--- config.mk ---
export PLATFORM = asap7
export DESIGN_NAME = mem_port_arbiter
export DESIGN_NICKNAME = d
export VERILOG_FILES = /design/src/rtl/mem_port_arbiter.sv
export SDC_FILE = /design/constraint.sdc
export NUM_CORES = 1
export LEC_CHECK = 0
export ABC_AREA = 1
export ABC_CLOCK_PERIOD_IN_PS = 490
export BUFFER_PORTS_ARGS = -buffer_cell BUFx2_ASAP7_75t_R
export CAP_MARGIN = 10
export CORE_UTILIZATION = 50
export CORNER = BC
export DETAILED_ROUTE_END_ITERATION = 16
export PLACE_DENSITY_LB_ADDON = 0.2
export SETUP_SLACK_MARGIN = 40.0
export SKIP_LAST_GASP = 1
export SLEW_MARGIN = 15
export SYNTH_ARGS = -nofsm -noshare
export SYNTH_HDL_FRONTEND = slang
export SYNTH_SLANG_ARGS = --single-unit
--- constraint.sdc ---
# times in ps, capacitances in fF
create_clock -name clk_i -period 490 [get_ports clk_i]
set_input_delay 0 -clock clk_i [delete_from_list [all_inputs] [get_ports clk_i]]
set_output_delay 0 -clock clk_i [all_outputs]
set_load 0.5 [all_outputs]
--- src/rtl/mem_port_arbiter.sv ---
// Single-owner sequencer for the one-port data memory; loads win arbitration, stores are forced through after STARVE_LIMIT loads.
// Grants are combinational in IDLE, done pulses one cycle after mem_ack_i; requests are held off while an access is outstanding.
module mem_port_arbiter #(
    parameter int ADDR_LEN     = 32,
    parameter int DATA_LEN     = 32,
    parameter int STARVE_LIMIT = 4,
    parameter int CNT_W        = 3
) (
    input  logic                clk_i,
    input  logic                reset_i,
    input  logic                load_req_i,
    input  logic [ADDR_LEN-1:0] load_addr_i,
    output logic                load_gnt_o,
    output logic                load_done_o,
    output logic [DATA_LEN-1:0] load_data_o,
    input  logic                store_req_i,
    input  logic [ADDR_LEN-1:0] store_addr_i,
    input  logic [DATA_LEN-1:0] store_data_i,
    output logic                store_gnt_o,
    output logic                store_done_o,
    output logic                mem_req_o,
    output logic                mem_we_o,
    output logic [ADDR_LEN-1:0] mem_addr_o,
    output logic [DATA_LEN-1:0] mem_wdata_o,
    input  logic                mem_ack_i,
    input  logic [DATA_LEN-1:0] mem_rdata_i
);

    typedef enum logic [1:0] {
        IDLE    = 2'd0,
        BUSY_LD = 2'd1,
        BUSY_ST = 2'd2
    } state_t;

    localparam logic [CNT_W-1:0] CNT_MAX   = '1;
    localparam logic [CNT_W-1:0] CNT_LIMIT = CNT_W'(STARVE_LIMIT);

    state_t              state_q, state_d;
    logic [CNT_W-1:0]    starve_q, starve_d;
    logic [ADDR_LEN-1:0] addr_q, addr_d;
    logic [DATA_LEN-1:0] wdata_q, wdata_d;
    logic [DATA_LEN-1:0] rdata_q, rdata_d;
    logic                ld_done_q, ld_done_d;
    logic                st_done_q, st_done_d;
    logic                ld_gnt, st_gnt;

    always_ff @(posedge clk_i or posedge reset_i) begin
        if (reset_i) begin
            state_q   <= IDLE;
            starve_q  <= '0;
            addr_q    <= '0;
            wdata_q   <= '0;
            rdata_q   <= '0;
            ld_done_q <= 1'b0;
            st_done_q <= 1'b0;
        end else begin
            state_q   <= state_d;
            starve_q  <= starve_d;
            addr_q    <= addr_d;
            wdata_q   <= wdata_d;
            rdata_q   <= rdata_d;
            ld_done_q <= ld_done_d;
            st_done_q <= st_done_d;
        end
    end

    always_comb begin
        state_d   = state_q;
        starve_d  = starve_q;
        addr_d    = addr_q;
        wdata_d   = wdata_q;
        rdata_d   = rdata_q;
        ld_done_d = 1'b0;
        st_done_d = 1'b0;
        ld_gnt    = 1'b0;
        st_gnt    = 1'b0;
        case (state_q)
            IDLE: begin
                // Grants are gated by reset so the combinational pulses also read 0 while reset is held.
                if (!reset_i) begin
                    if (store_req_i && (!load_req_i || starve_q >= CNT_LIMIT)) begin
                        st_gnt = 1'b1;
                    end else if (load_req_i) begin
                        ld_gnt = 1'b1;
                    end
                end
                if (st_gnt) begin
                    state_d  = BUSY_ST;
                    addr_d   = store_addr_i;
                    wdata_d  = store_data_i;
                    starve_d = '0;
                end else if (ld_gnt) begin
                    state_d = BUSY_LD;
                    addr_d  = load_addr_i;
                    if (store_req_i && starve_q != CNT_MAX) begin
                        starve_d = starve_q + 1'b1;
                    end
                end
            end
            BUSY_LD: begin
                if (mem_ack_i) begin
                    state_d   = IDLE;
                    ld_done_d = 1'b1;
                    rdata_d   = mem_rdata_i;
                end
            end
            BUSY_ST: begin
                if (mem_ack_i) begin
                    state_d   = IDLE;
                    st_done_d = 1'b1;
                end
            end
            default: state_d = IDLE;
        endcase
    end

    assign load_gnt_o   = ld_gnt;
    assign store_gnt_o  = st_gnt;
    assign load_done_o  = ld_done_q;
    assign store_done_o = st_done_q;
    assign load_data_o  = rdata_q;
    assign mem_req_o    = (state_q != IDLE);
    assign mem_we_o     = (state_q == BUSY_ST);
    assign mem_addr_o   = (state_q != IDLE) ? addr_q : '0;
    assign mem_wdata_o  = (state_q == BUSY_ST) ? wdata_q : '0;

endmodule

# After elaboration in Yosys (flattened, before gate mapping)
# Cells that the tools add are included.
# classes
addsub	1
n_mul	0
n_div	0
magnitude_cmp	1
eq_ne	5
shifts	0
n_mux	23
bitwise_logic	0
n_reduce_logical	14
# op_table
cell	count
two-way mux 32 bit	4
two-way mux 1 bit	12
two-way mux 3 bit	3
AND reduction 2 bit	4
two-way mux 2 bit	3
nonzero test 2 bit	3
one-hot mux 2 bit (2 select lines)	1
adder 3 x 1 -> 3 bit, second input constant	1
greater-or-equal comparator 3 bit, second input constant	1
!= test 3 x 2 -> 1 bit, second input constant	1
!= test 3 bit, second input constant	1
AND reduction 3 bit	1
== test 2 x 1 -> 1 bit, second input constant	1
== test 2 bit, second input constant	1
logical AND 1 bit	2
logical NOT 2 bit	1
!= test 2 x 1 -> 1 bit, second input constant	1
OR reduction 2 bit	1
logical NOT 1 bit	1
logical OR 1 bit	1
# word_totals
regBits	103
latch_bits	0
ramBits	0
romBits	0
in_bits	133
elab_cells	51
memories	0

# Longest topological paths before layout
# Gate-level depths: netlist (run 1).
# depth
depth_word	9
mapped_depth	8
mapped_depth_nobuf	6

# Worst setup path before layout (run 1)
# No wires, ideal clock.
# synth_timing
path_type	input -> register
start	input port reset_i
end	register wdata_q[19]
setup_time_ps	15.1
arrival_ps	261.6
t_required_ps	474.9
slack_ps	213.3
cell_stages	8
n_path_buf	2
cell_sequence	INVx2 NAND2x2 NOR2x2 NAND2x1 BUFx3 BUFx4f NOR2x1 AOI21x1
# synth_via
elab_chain_cells	3
# synth_lines
item	line_no	text
from (decl)	10	input logic reset_i,
two-way mux 1 bit	80	if (!reset_i) begin
two-way mux 1 bit	77	case (state_q)
AND reduction 2 bit (no source line)	--	
to (signal assigned)	60	wdata_q <= wdata_d;
to (decl)	41	logic [DATA_LEN-1:0] wdata_q, wdata_d;
# No other way between the ends. The select of a mux whose other input is x is not followed.
# A chain may end at the register's enable or synchronous reset.

# Worst setup path in the final report (run 1)
# layout_timing
start	register state_q[0]
end	register wdata_q[24]
# layout_via
elab_chain_cells	2
# layout_lines
item	line_no	text
from (decl)	38	state_t state_q, state_d;
from (signal assigned)	57	state_q <= state_d;
logical NOT 2 bit	77	
AND reduction 2 bit (no source line)	--	
# No other way between the ends.

==> flow_summary_export.csv, run 1 <==
group,metric,value,unit
outcome,status,"finished with violations",
outcome,violations,"negative hold slack",
cts,postCtsHoldBufs,221,
final_layout,fillers,699,
drt,drc,0,
logic_synthesis,yosysWarnings,1,
drt,first_iter_violations,204,
logic_synthesis,netlist.area_leader.share,0.440,
critical_path,crit_type,"flop to flop",
final_layout,diodes,0,
die,die_height,15.3,um
power_and_ir_drop,p_leak,79.4,nW
final_layout,fin_cells,1545,
critical_path,slowest_stage,"NAND2x2",
critical_path,cp_data_arrival_time,405,ps
drt,routed-wl-m4,323,um
die,ioPinCount,235,
critical_path,cp_cell_sequence,"BUFx3 -> NAND2x1 -> BUFx3 -> NOR2x2 -> NAND2x2 -> BUFx6f -> NOR2x1 -> BUFx2 -> AOI21x1 -> BUFx2",
sta,min_period,366,ps
placement,gp_congestion,0.560,
logic_synthesis,ys_ff_latch,103,
cts,cts_max_path_buffers,2,
logic_synthesis,syn_inst,674,
drt,routed_wl,2650,um
sta,finalSetupTns,0,ps
placement,portBuffers,234,
logic_synthesis,synth.distinct_cells,22,
min_path,min_path_type,"primary input to async pin",
logic_synthesis,syn-cell-area,88.8,sq um
critical_path,critical_path_depth,10,
logic_synthesis,synth_largest_area_cell,"DFFASRHQNx1",
critical_path,r2r_start,"state_q[0]",
critical_path,critPathMaxFanout,41,
drt,m2_length,782,um
sta,hold-worst-slack,-5.66,ps
critical_path,worstRegToRegCells,10,
cts,cts-root-buf,"BUFx4",
sta,slew_violations,0,
global_routing,grt_max_degree,105,
global_routing,grt_pass1_wl,3580,um
critical_path,crit_buf_inv,5,
final_layout,layout_commonest_cell,"BUFx2",
sta,timing.final.crit_share,0.748,
cts,cts_resized,0,
global_routing,grt.overflow.total,0,
logic_synthesis,synthTopCellsByArea,"DFFASRHQNx1 (44%), NAND2x1 (16%), NAND3x1 (5.8%), INVx1 (5.3%), AOI21x1 (4.5%)",
final_layout,layout_common_cells,"BUFx2 (690), NAND2x1 (166), INVx1 (108)",
final_layout,final_layout_size_suffix_gt1_frac,0.543,
final_layout,area_growth,64.4,%
die,initial_core_util,0.505,
global_routing,grt_pass1_vias,7660,
cts,cts_tree,"built",
critical_path,endpoint_kind,"flop",
sta,worstMarginPinSlew,239,ps
sta,rsz0062_at_grt,"false",
cts,cts_buffers,9,
cts,clock_latency,51,ps
logic_synthesis,async_reset_ff_frac,1.00,
critical_path,crit_family,"buffers and inverters",
critical_path,critPathMaxStageDelay,78,ps
sta,fin_worst_skew,3.94,ps
logic_synthesis,yosysSeqAreaShare,0.440,
drt,dr.pass1.iters,4,
critical_path,crit_path_start,"state_q[0]",
drt,m3_length,1420,um
sta,timing.slew.headroom,0.255,
drt,ant_nets,0,
die,rows,49,
critical_path,reg2reg_to,"wdata_q[24]",
critical_path,endpoint,"wdata_q[24]",
global_routing,grtUsageTotal,0.118,
cts,h-tree-depth,3,
placement,hpwl,1390,um
die,die_w,15.3,um
drt,via_per_inst,5.84,
logic_synthesis,ys.flop_type,"DFFASRHQNx1",
drt,via_count,9016,
critical_path,rrSetupSlack,124,ps
cts,clkSinkCount,103,
critical_path,start_kind,"flop",
sta,setup_viol,0,
cts,clkTransAtPathRegs,24,ps
die,coreArea,176,sq um
run,drv_cap,0,
cts,postCtsSetupRepairBufs,0,
logic_synthesis,avgSynthCellArea,0.132,sq um
drt,wl_per_cell,1.72,um
power_and_ir_drop,peakVddDrop,3.94,mV
placement,dp_cells,1073,
sta,hold_viol_final,19,
final_layout,nNetsFinal,1575,
critical_path,cp.required,529,ps
power_and_ir_drop,power_density,12500,mW/mm^2
power_and_ir_drop,power,1.82,mW
sta,fmax,2730,MHz
die,dieArea,235,sq um
-- cell families after synthesis --
group,Yosys count,share of synthesized area
buffers and inverters,153,0.0931
AO/OA/AOI/OAI,103,0.129
other,1,0.000492
flip-flops,103,0.440
AND/OR/NAND/NOR,313,0.336
XOR/XNOR,1,0.00181
-- sequential cells by signal, summed over array words and instances (netlist names) --
signal / count
load_data_o: 32
store_done_o: 1
starve_q: 3
state_q: 2
load_done_o: 1
wdata_q: 32
addr_q: 32
-- where the power goes --
| part | total, mW | switching [mW] | leakage [nW] | internal [mW] |
|---|---|---|---|---|
| logic | 0.963 | 0.436 | 65.5 | 0.527 |
| clock network | 0.202 | 0.121 | 1.59 | 0.0811 |
| registers | 0.654 | 0.106 | 12.3 | 0.548 |
-- how the worst min path moves through the flow --
stage                    startpoint              end  slack, ps  cells after the start
floorplan                 mem_ack_i     store_done_o       -0.1                      1
detailed placement        mem_ack_i     store_done_o         14                      2
global placement          mem_ack_i     store_done_o         14                      2
CTS                 mem_rdata_i[21]  load_data_o[21]        -39                      2
global route                reset_i       addr_q[20]         -1                      4
finish                      reset_i       addr_q[22]         -6                      4
-- metrics by stage --
| step | util | area [sq um] | setup WS [ps] |
|---|---|---|---|
| floorplan | - | 93.3 | 213 |
| global placement | 0.630 | 111 | 167 |
| detailed placement | 0.630 | 111 | 163 |
| CTS | 0.734 | 129 | 137 |
| global route | 0.831 | 146 | 114 |
| finish | 0.831 | 146 | 124 |
-- area by class of cell --
type	count	area (sq um)	area share
Tap cell	98	2.86	0.0196
Clock inverter	5	0.714	0.00489
Clock buffer	11	1.39	0.00948
Timing Repair Buffer	699	51.2	0.351
Inverter	109	4.78	0.0327
Multi-Input combinational cell	417	41.6	0.285
Sequential cell	103	39.0	0.267
Tie cell	103	4.51	0.0308
-- cells in the mapped netlist (2+ instances only) --
| library cell | instances |
|---|---|
| AOI21x1 | 34 |
| INVx1 | 108 |
| BUFx2 | 30 |
| AND3x1 | 35 |
| OAI21x1 | 34 |
| DFFASRHQNx1 | 103 |
| AND2x2 | 33 |
| BUFx4f | 2 |
| NAND3x1 | 32 |
| BUFx3 | 11 |
| OR4x1 | 2 |
| NAND2x1 | 167 |
| OA21x2 | 32 |
| AO21x1 | 3 |
| NOR2x1 | 41 |
-- worst min-delay path, cell delays in order --
cell    delay [ps]
BUFx2           11
BUFx2           16
INVx2            8
BUFx6f          41
-- per-layer routing --
metal	global-route usage	share of wire	up-vias
M2	0.251	0.29	4677
M7	0	0	-
M4	0.0474	0.12	155
M5	0.0402	0.050	0
M3	0.242	0.53	705
M1	-	-	3479
M6	0	0	0
Note: power is estimated with default switching activity, not from simulation.
==> run 2: changes to the inputs <==
ABC_AREA = 0   (was 1)
ABC_CLOCK_PERIOD_IN_PS = 360   (was 490)
clock period = 360 ps   (was 490 ps; I/O delays follow)
==> flow_summary_export.csv, run 2 <==
group,metric,value,unit
placement,portBuffers,234,
logic_synthesis,yosysWarnings,1,
cts,h-tree-depth,3,
global_routing,grt.overflow.total,0,
critical_path,cp_cell_sequence,"AND2x6 -> INVx3 -> OR4x2 -> BUFx6f -> INVx2 -> BUFx2",
final_layout,final_area,126,sq um
sta,rsz0062_at_grt,"false",
die,dieArea,206,sq um
logic_synthesis,async_reset_ff_frac,1.00,
cts,cts_buffers,9,
power_and_ir_drop,peakVddDrop,4.46,mV
final_layout,layout_commonest_cell,"BUFx2",
sta,fmax,3200,MHz
drt,first_iter_violations,207,
drt,ant_nets,0,
critical_path,cp.required,360,ps
critical_path,endpoint_kind,"output port",
sta,timing.final.crit_share,0.869,
cts,cts_tree,"built",
sta,fin_ws,47.3,ps
logic_synthesis,syn-cell-area,76.3,sq um
drt,via_count,7985,
sta,slew_violations,0,
sta,worstMarginPinSlew,198,ps
sta,fin_worst_skew,3.18,ps
sta,finalSetupTns,0,ps
critical_path,critPathMaxFanout,46,
logic_synthesis,avgSynthCellArea,0.143,sq um
die,die_w,14.4,um
drt,via_per_inst,6.13,
power_and_ir_drop,p_leak,67.7,nW
sta,hold-worst-slack,5.02,ps
global_routing,grtUsageTotal,0.120,
placement,dpl_cell_area,98.0,sq um
cts,cts_max_path_buffers,2,
final_layout,final_layout_size_suffix_gt1_frac,0.625,
sta,hold_viol_final,0,
power_and_ir_drop,power,1.96,mW
placement,hpwl,1280,um
logic_synthesis,netlist.area_leader.share,0.512,
sta,timing.slew.headroom,0.380,
logic_synthesis,syn_inst,532,
die,rows,45,
drt,drc,0,
global_routing,grt_max_degree,72,
cts,clkTransAtPathRegs,22,ps
die,ioPinCount,235,
power_and_ir_drop,power_density,15500,mW/mm^2
logic_synthesis,ys_ff_latch,103,
logic_synthesis,yosysSeqAreaShare,0.512,
final_layout,diodes,0,
logic_synthesis,synthTopCellsByArea,"DFFASRHQNx1 (51%), OA21x2 (13%), NAND2x1 (7.7%), NOR2x1 (7.6%), AND4x1 (4.3%)",
drt,dr.pass1.iters,4,
outcome,status,"complete, no violations",
cts,clock_latency,49,ps
final_layout,area_growth,65.4,%
critical_path,cp_data_arrival_time,313,ps
critical_path,critPathMaxStageDelay,54,ps
logic_synthesis,yosysMostFrequentCell,"DFFASRHQNx1",
global_routing,grt_pass1_wl,3230,um
drt,wl_per_cell,1.83,um
final_layout,nNetsFinal,1341,
sta,min_period,313,ps
run,drv_cap,0,
critical_path,slowest_stage,"OR4x2",
placement,gp_congestion,0.554,
die,coreArea,150,sq um
logic_synthesis,synth_largest_area_cell,"DFFASRHQNx1",
sta,setup_viol,0,
logic_synthesis,ys.flop_type,"DFFASRHQNx1",
min_path,min_path_type,"primary input to flop",
final_layout,fillers,534,
cts,clkSinkCount,103,
logic_synthesis,synth.distinct_cells,22,
cts,cts-root-buf,"BUFx4",
die,die_height,14.4,um
die,initial_core_util,0.510,
global_routing,grt_pass1_vias,6795,
critical_path,start_kind,"flop",
placement,place_ws,84.9,ps
critical_path,crit_type,"flop to output port",
final_layout,layout_common_cells,"BUFx2 (595), DFFASRHQNx1 (103), TIEHIx1 (103)",
logic_synthesis,synthTopCellsByCount,"DFFASRHQNx1 (103), OA21x2 (96), NAND2x1 (67)",
drt,routed_wl,2380,um
## run 2: worst max-delay path: cells and delay by family (launching register included)
kind | cells | cell delay (ps)
simple gates | 2 | 86
buf+inv | 4 | 78
flops | 1 | 54
## run 2: final timing paths
kind | from | to | slack (ps) | depth (start not counted)
setup / recovery | state_q[0] | store_gnt_o | 47 | 6
hold / removal | load_req_i | starve_q[2] | 5 | 5
setup reg to reg | state_q[0] | addr_q[27] | 57 | 7
hold reg to reg | starve_q[0] | starve_q[0] | 48 | 2
max in group asynchronous | reset_i | wdata_q[17] | 219 | 5
min in group asynchronous | reset_i | addr_q[4] | 6 | 4
## run 2: routing by layer
layer	global-route usage	wire, um
M7	0	0
M5	0.0532	134
M6	0	0
M4	0.0377	276
M3	0.243	1240
M2	0.254	726
## run 2: metrics by stage
step                instances  utilization
floorplan                 634            -
global placement          924        0.655
detailed placement        924        0.655
CTS                      1129        0.759
global route             1302        0.844
finish                   1302        0.844
## run 2: logic make-up (layout without fill, tap and decap cells)
kind of cell / count (synthesis) / count (layout) / synth area share
buffers and inverters: 84 / 661 / 0.0663
flip-flops: 103 / 103 / 0.512
AO/OA/AOI/OAI: 132 / 132 / 0.170
other: 1 / 103 / 0.000573
AND/OR/NAND/NOR: 211 / 212 / 0.249
XOR/XNOR: 1 / 1 / 0.00210
## run 2: repair_timing
action,in CTS,in global routing
gates resized for setup,0,1
hold buffers,190,171
setup buffers,0,1
setup endpoints to repair,0,1
endpoints found under the hold margin,133,100
## run 2: report_power, final
part / total [mW] / switching [mW] / internal (mW)
Clock: 0.246 / 0.147 / 0.0987
Combinational: 0.903 / 0.356 / 0.547
Sequential: 0.811 / 0.126 / 0.686
Total: 1.96 / 0.629 / 1.33
## run 2: cell type report
cell class | count | area, sq um | share of cell area
timing repair buffer | 601 | 44.0 | 0.349
inverter | 45 | 2.04 | 0.0162
clock inverter | 4 | 0.350 | 0.00277
sequential | 103 | 39.0 | 0.309
tie | 103 | 4.51 | 0.0357
multi-input combinational | 345 | 32.3 | 0.256
clock buffer | 11 | 1.33 | 0.0105
tap | 90 | 2.62 | 0.0208
==> run 3: changes to the inputs <==
CORE_UTILIZATION = 51   (was 50)
MAX_ROUTING_LAYER = M5   (was unset)
==> flow_summary_export.csv, run 3 (synthesis results as in run 2) <==
group,metric,value,unit
sta,setup_viol,0,
final_layout,final_area,126,sq um
cts,clkSinkCount,103,
sta,fmax,3360,MHz
run,drv_cap,0,
cts,h-tree-depth,3,
power_and_ir_drop,p_leak,67.0,nW
sta,slew_violations,0,
global_routing,grt_max_degree,77,
cts,cts_resized,0,
die,die_height,14.2,um
outcome,status,"finished with violations",
global_routing,grt_pass1_wl,3220,um
drt,first_iter_violations,243,
sta,timing.final.crit_share,0.826,
cts,postCtsSetupRepairBufs,0,
global_routing,grt_pass1_vias,6900,
sta,timing.slew.headroom,0.453,
drt,ant_nets,0,
cts,cts_max_path_buffers,2,
cts,clock_latency,50,ps
critical_path,crit_path_start,"state_q[0]",
cts,cts-root-buf,"BUFx4",
critical_path,cp.required,397,ps
placement,hpwl,1290,um
final_layout,area_growth,64.5,%
critical_path,endpoint_kind,"flop",
final_layout,utilization,0.847,
drt,m2_length,709,um
global_routing,grtUsageTotal,0.162,
critical_path,start_kind,"flop",
critical_path,critPathMaxFanout,43,
power_and_ir_drop,power_density,15300,mW/mm^2
sta,finalSetupTns,0,ps
placement,dp_cells,925,
drt,routed-wl-m4,298,um
drt,via_count,8100,
power_and_ir_drop,peakVddDrop,4.20,mV
sta,min_period,297,ps
min_path,min_path_type,"primary input to async pin",
drt,dr.pass1.iters,4,
drt,wl_per_cell,1.88,um
die,ioPinCount,235,
final_layout,layout_common_cells,"BUFx2 (597), DFFASRHQNx1 (103), TIEHIx1 (103)",
drt,drc,0,
power_and_ir_drop,seqPwrFrac,0.422,
drt,via_per_inst,6.24,
die,dieArea,203,sq um
final_layout,seq_area,39.0,sq um
power_and_ir_drop,p_switching,0.618,mW
placement,gp_congestion,0.651,
sta,hold_viol_final,5,
sta,fin_worst_skew,4.48,ps
final_layout,multiInputGateArea,32.2,sq um
global_routing,grt.overflow.total,0,
sta,hold-worst-slack,-5.70,ps
final_layout,fin_cells,1298,
cts,clkTransAtPathRegs,20,ps
critical_path,crit_type,"flop to flop",
final_layout,fillers,595,
die,initial_core_util,0.515,
critical_path,cp_data_arrival_time,335,ps
die,coreArea,148,sq um
placement,portBuffers,234,
sta,rsz0062_at_grt,"false",
cts,cts_buffers,9,
power_and_ir_drop,switching_share,0.321,
sta,worstMarginPinSlew,175,ps
placement,dpl_cell_area,98.1,sq um
die,rows,45,
drt,routed_wl,2440,um
cts,cts_tree,"built",
power_and_ir_drop,intPower,1.31,mW
drt,m3_length,1270,um
outcome,violations,"negative hold slack",
final_layout,layout_commonest_cell,"BUFx2",
final_layout,nNetsFinal,1338,
critical_path,r2r_start,"state_q[0]",
final_layout,diodes,0,
power_and_ir_drop,clockPowerShare,0.110,
final_layout,final_layout_size_suffix_gt1_frac,0.624,
die,die_w,14.2,um
power_and_ir_drop,combPwrFrac,0.468,
## run 3: cell types whose count changed in the layout (fill, tap and decap cells not counted), sizes merged
cell,previous run,this run
INV,49,46
OR4,3,2
## run 3: per-layer routing
metal | part of all wire | vias up | GRT usage
M7 | 0 | - | -
M1 | - | 2964 | -
M2 | 0.29 | 4228 | 0.264
M3 | 0.52 | 743 | 0.259
M5 | 0.068 | 0 | 0.0516
M4 | 0.12 | 165 | 0.0371
M6 | 0 | 0 | -
## run 3: worst paths after layout
check	slack (ps)	to	cells past startpoint
setup / recovery	63	wdata_q[14]	7
hold / removal	-6	addr_q[29]	3
setup reg to reg	63	wdata_q[14]	7
hold reg to reg	49	starve_q[0]	2
max in group asynchronous	247	load_data_o[19]	4
min in group clk_i	3	addr_q[17]	5
## run 3: final cells by class
| type | count | area share |
|---|---|---|
| tie | 103 | 0.0359 |
| sequential | 103 | 0.311 |
| multi-input combinational | 344 | 0.256 |
| clock buffer | 13 | 0.00964 |
| tap | 90 | 0.0209 |
| timing repair buffer | 599 | 0.349 |
| inverter | 45 | 0.0163 |
| clock inverter | 1 | 0.000697 |
## run 3: repair_timing
| action | 4_1_cts | 5_1_grt |
|---|---|---|
| hold buffers | 190 | 169 |
| hold endpoints to repair | 143 | 100 |
| setup endpoints to repair | 0 | 0 |
## run 3: per-stage QoR
| stage | hold WS [ps] | power [mW] | worst slack (ps) |
|---|---|---|---|
| after floorplan | -0.114 | 1.29 | 129 |
| after global placement | 15.2 | 1.50 | 85.3 |
| after detailed placement | 15.4 | 1.51 | 83.5 |
| after CTS | -26.5 | 1.80 | 68.9 |
| after global routing | -3.29 | 1.98 | 59.3 |
| final | -5.70 | 1.93 | 62.7 |
## run 3: power groups by stage
stage / clock network, mW / logic (mW) / registers [mW]
CTS: 0.209 / 0.789 / 0.807
detailed placement: 0 / 0.689 / 0.817
global placement: 0 / 0.681 / 0.818
global route: 0.223 / 0.937 / 0.820
finish: 0.211 / 0.901 / 0.813
floorplan: 0 / 0.485 / 0.806
## run 3: worst max-delay path: stages (launching register included)
cell	delay, ps
DFFASRHQNx1	59
AND2x4	39
INVx3	14
OR4x2	65
BUFx6f	37
NAND2x1	18
OA21x2	18
BUFx2	13
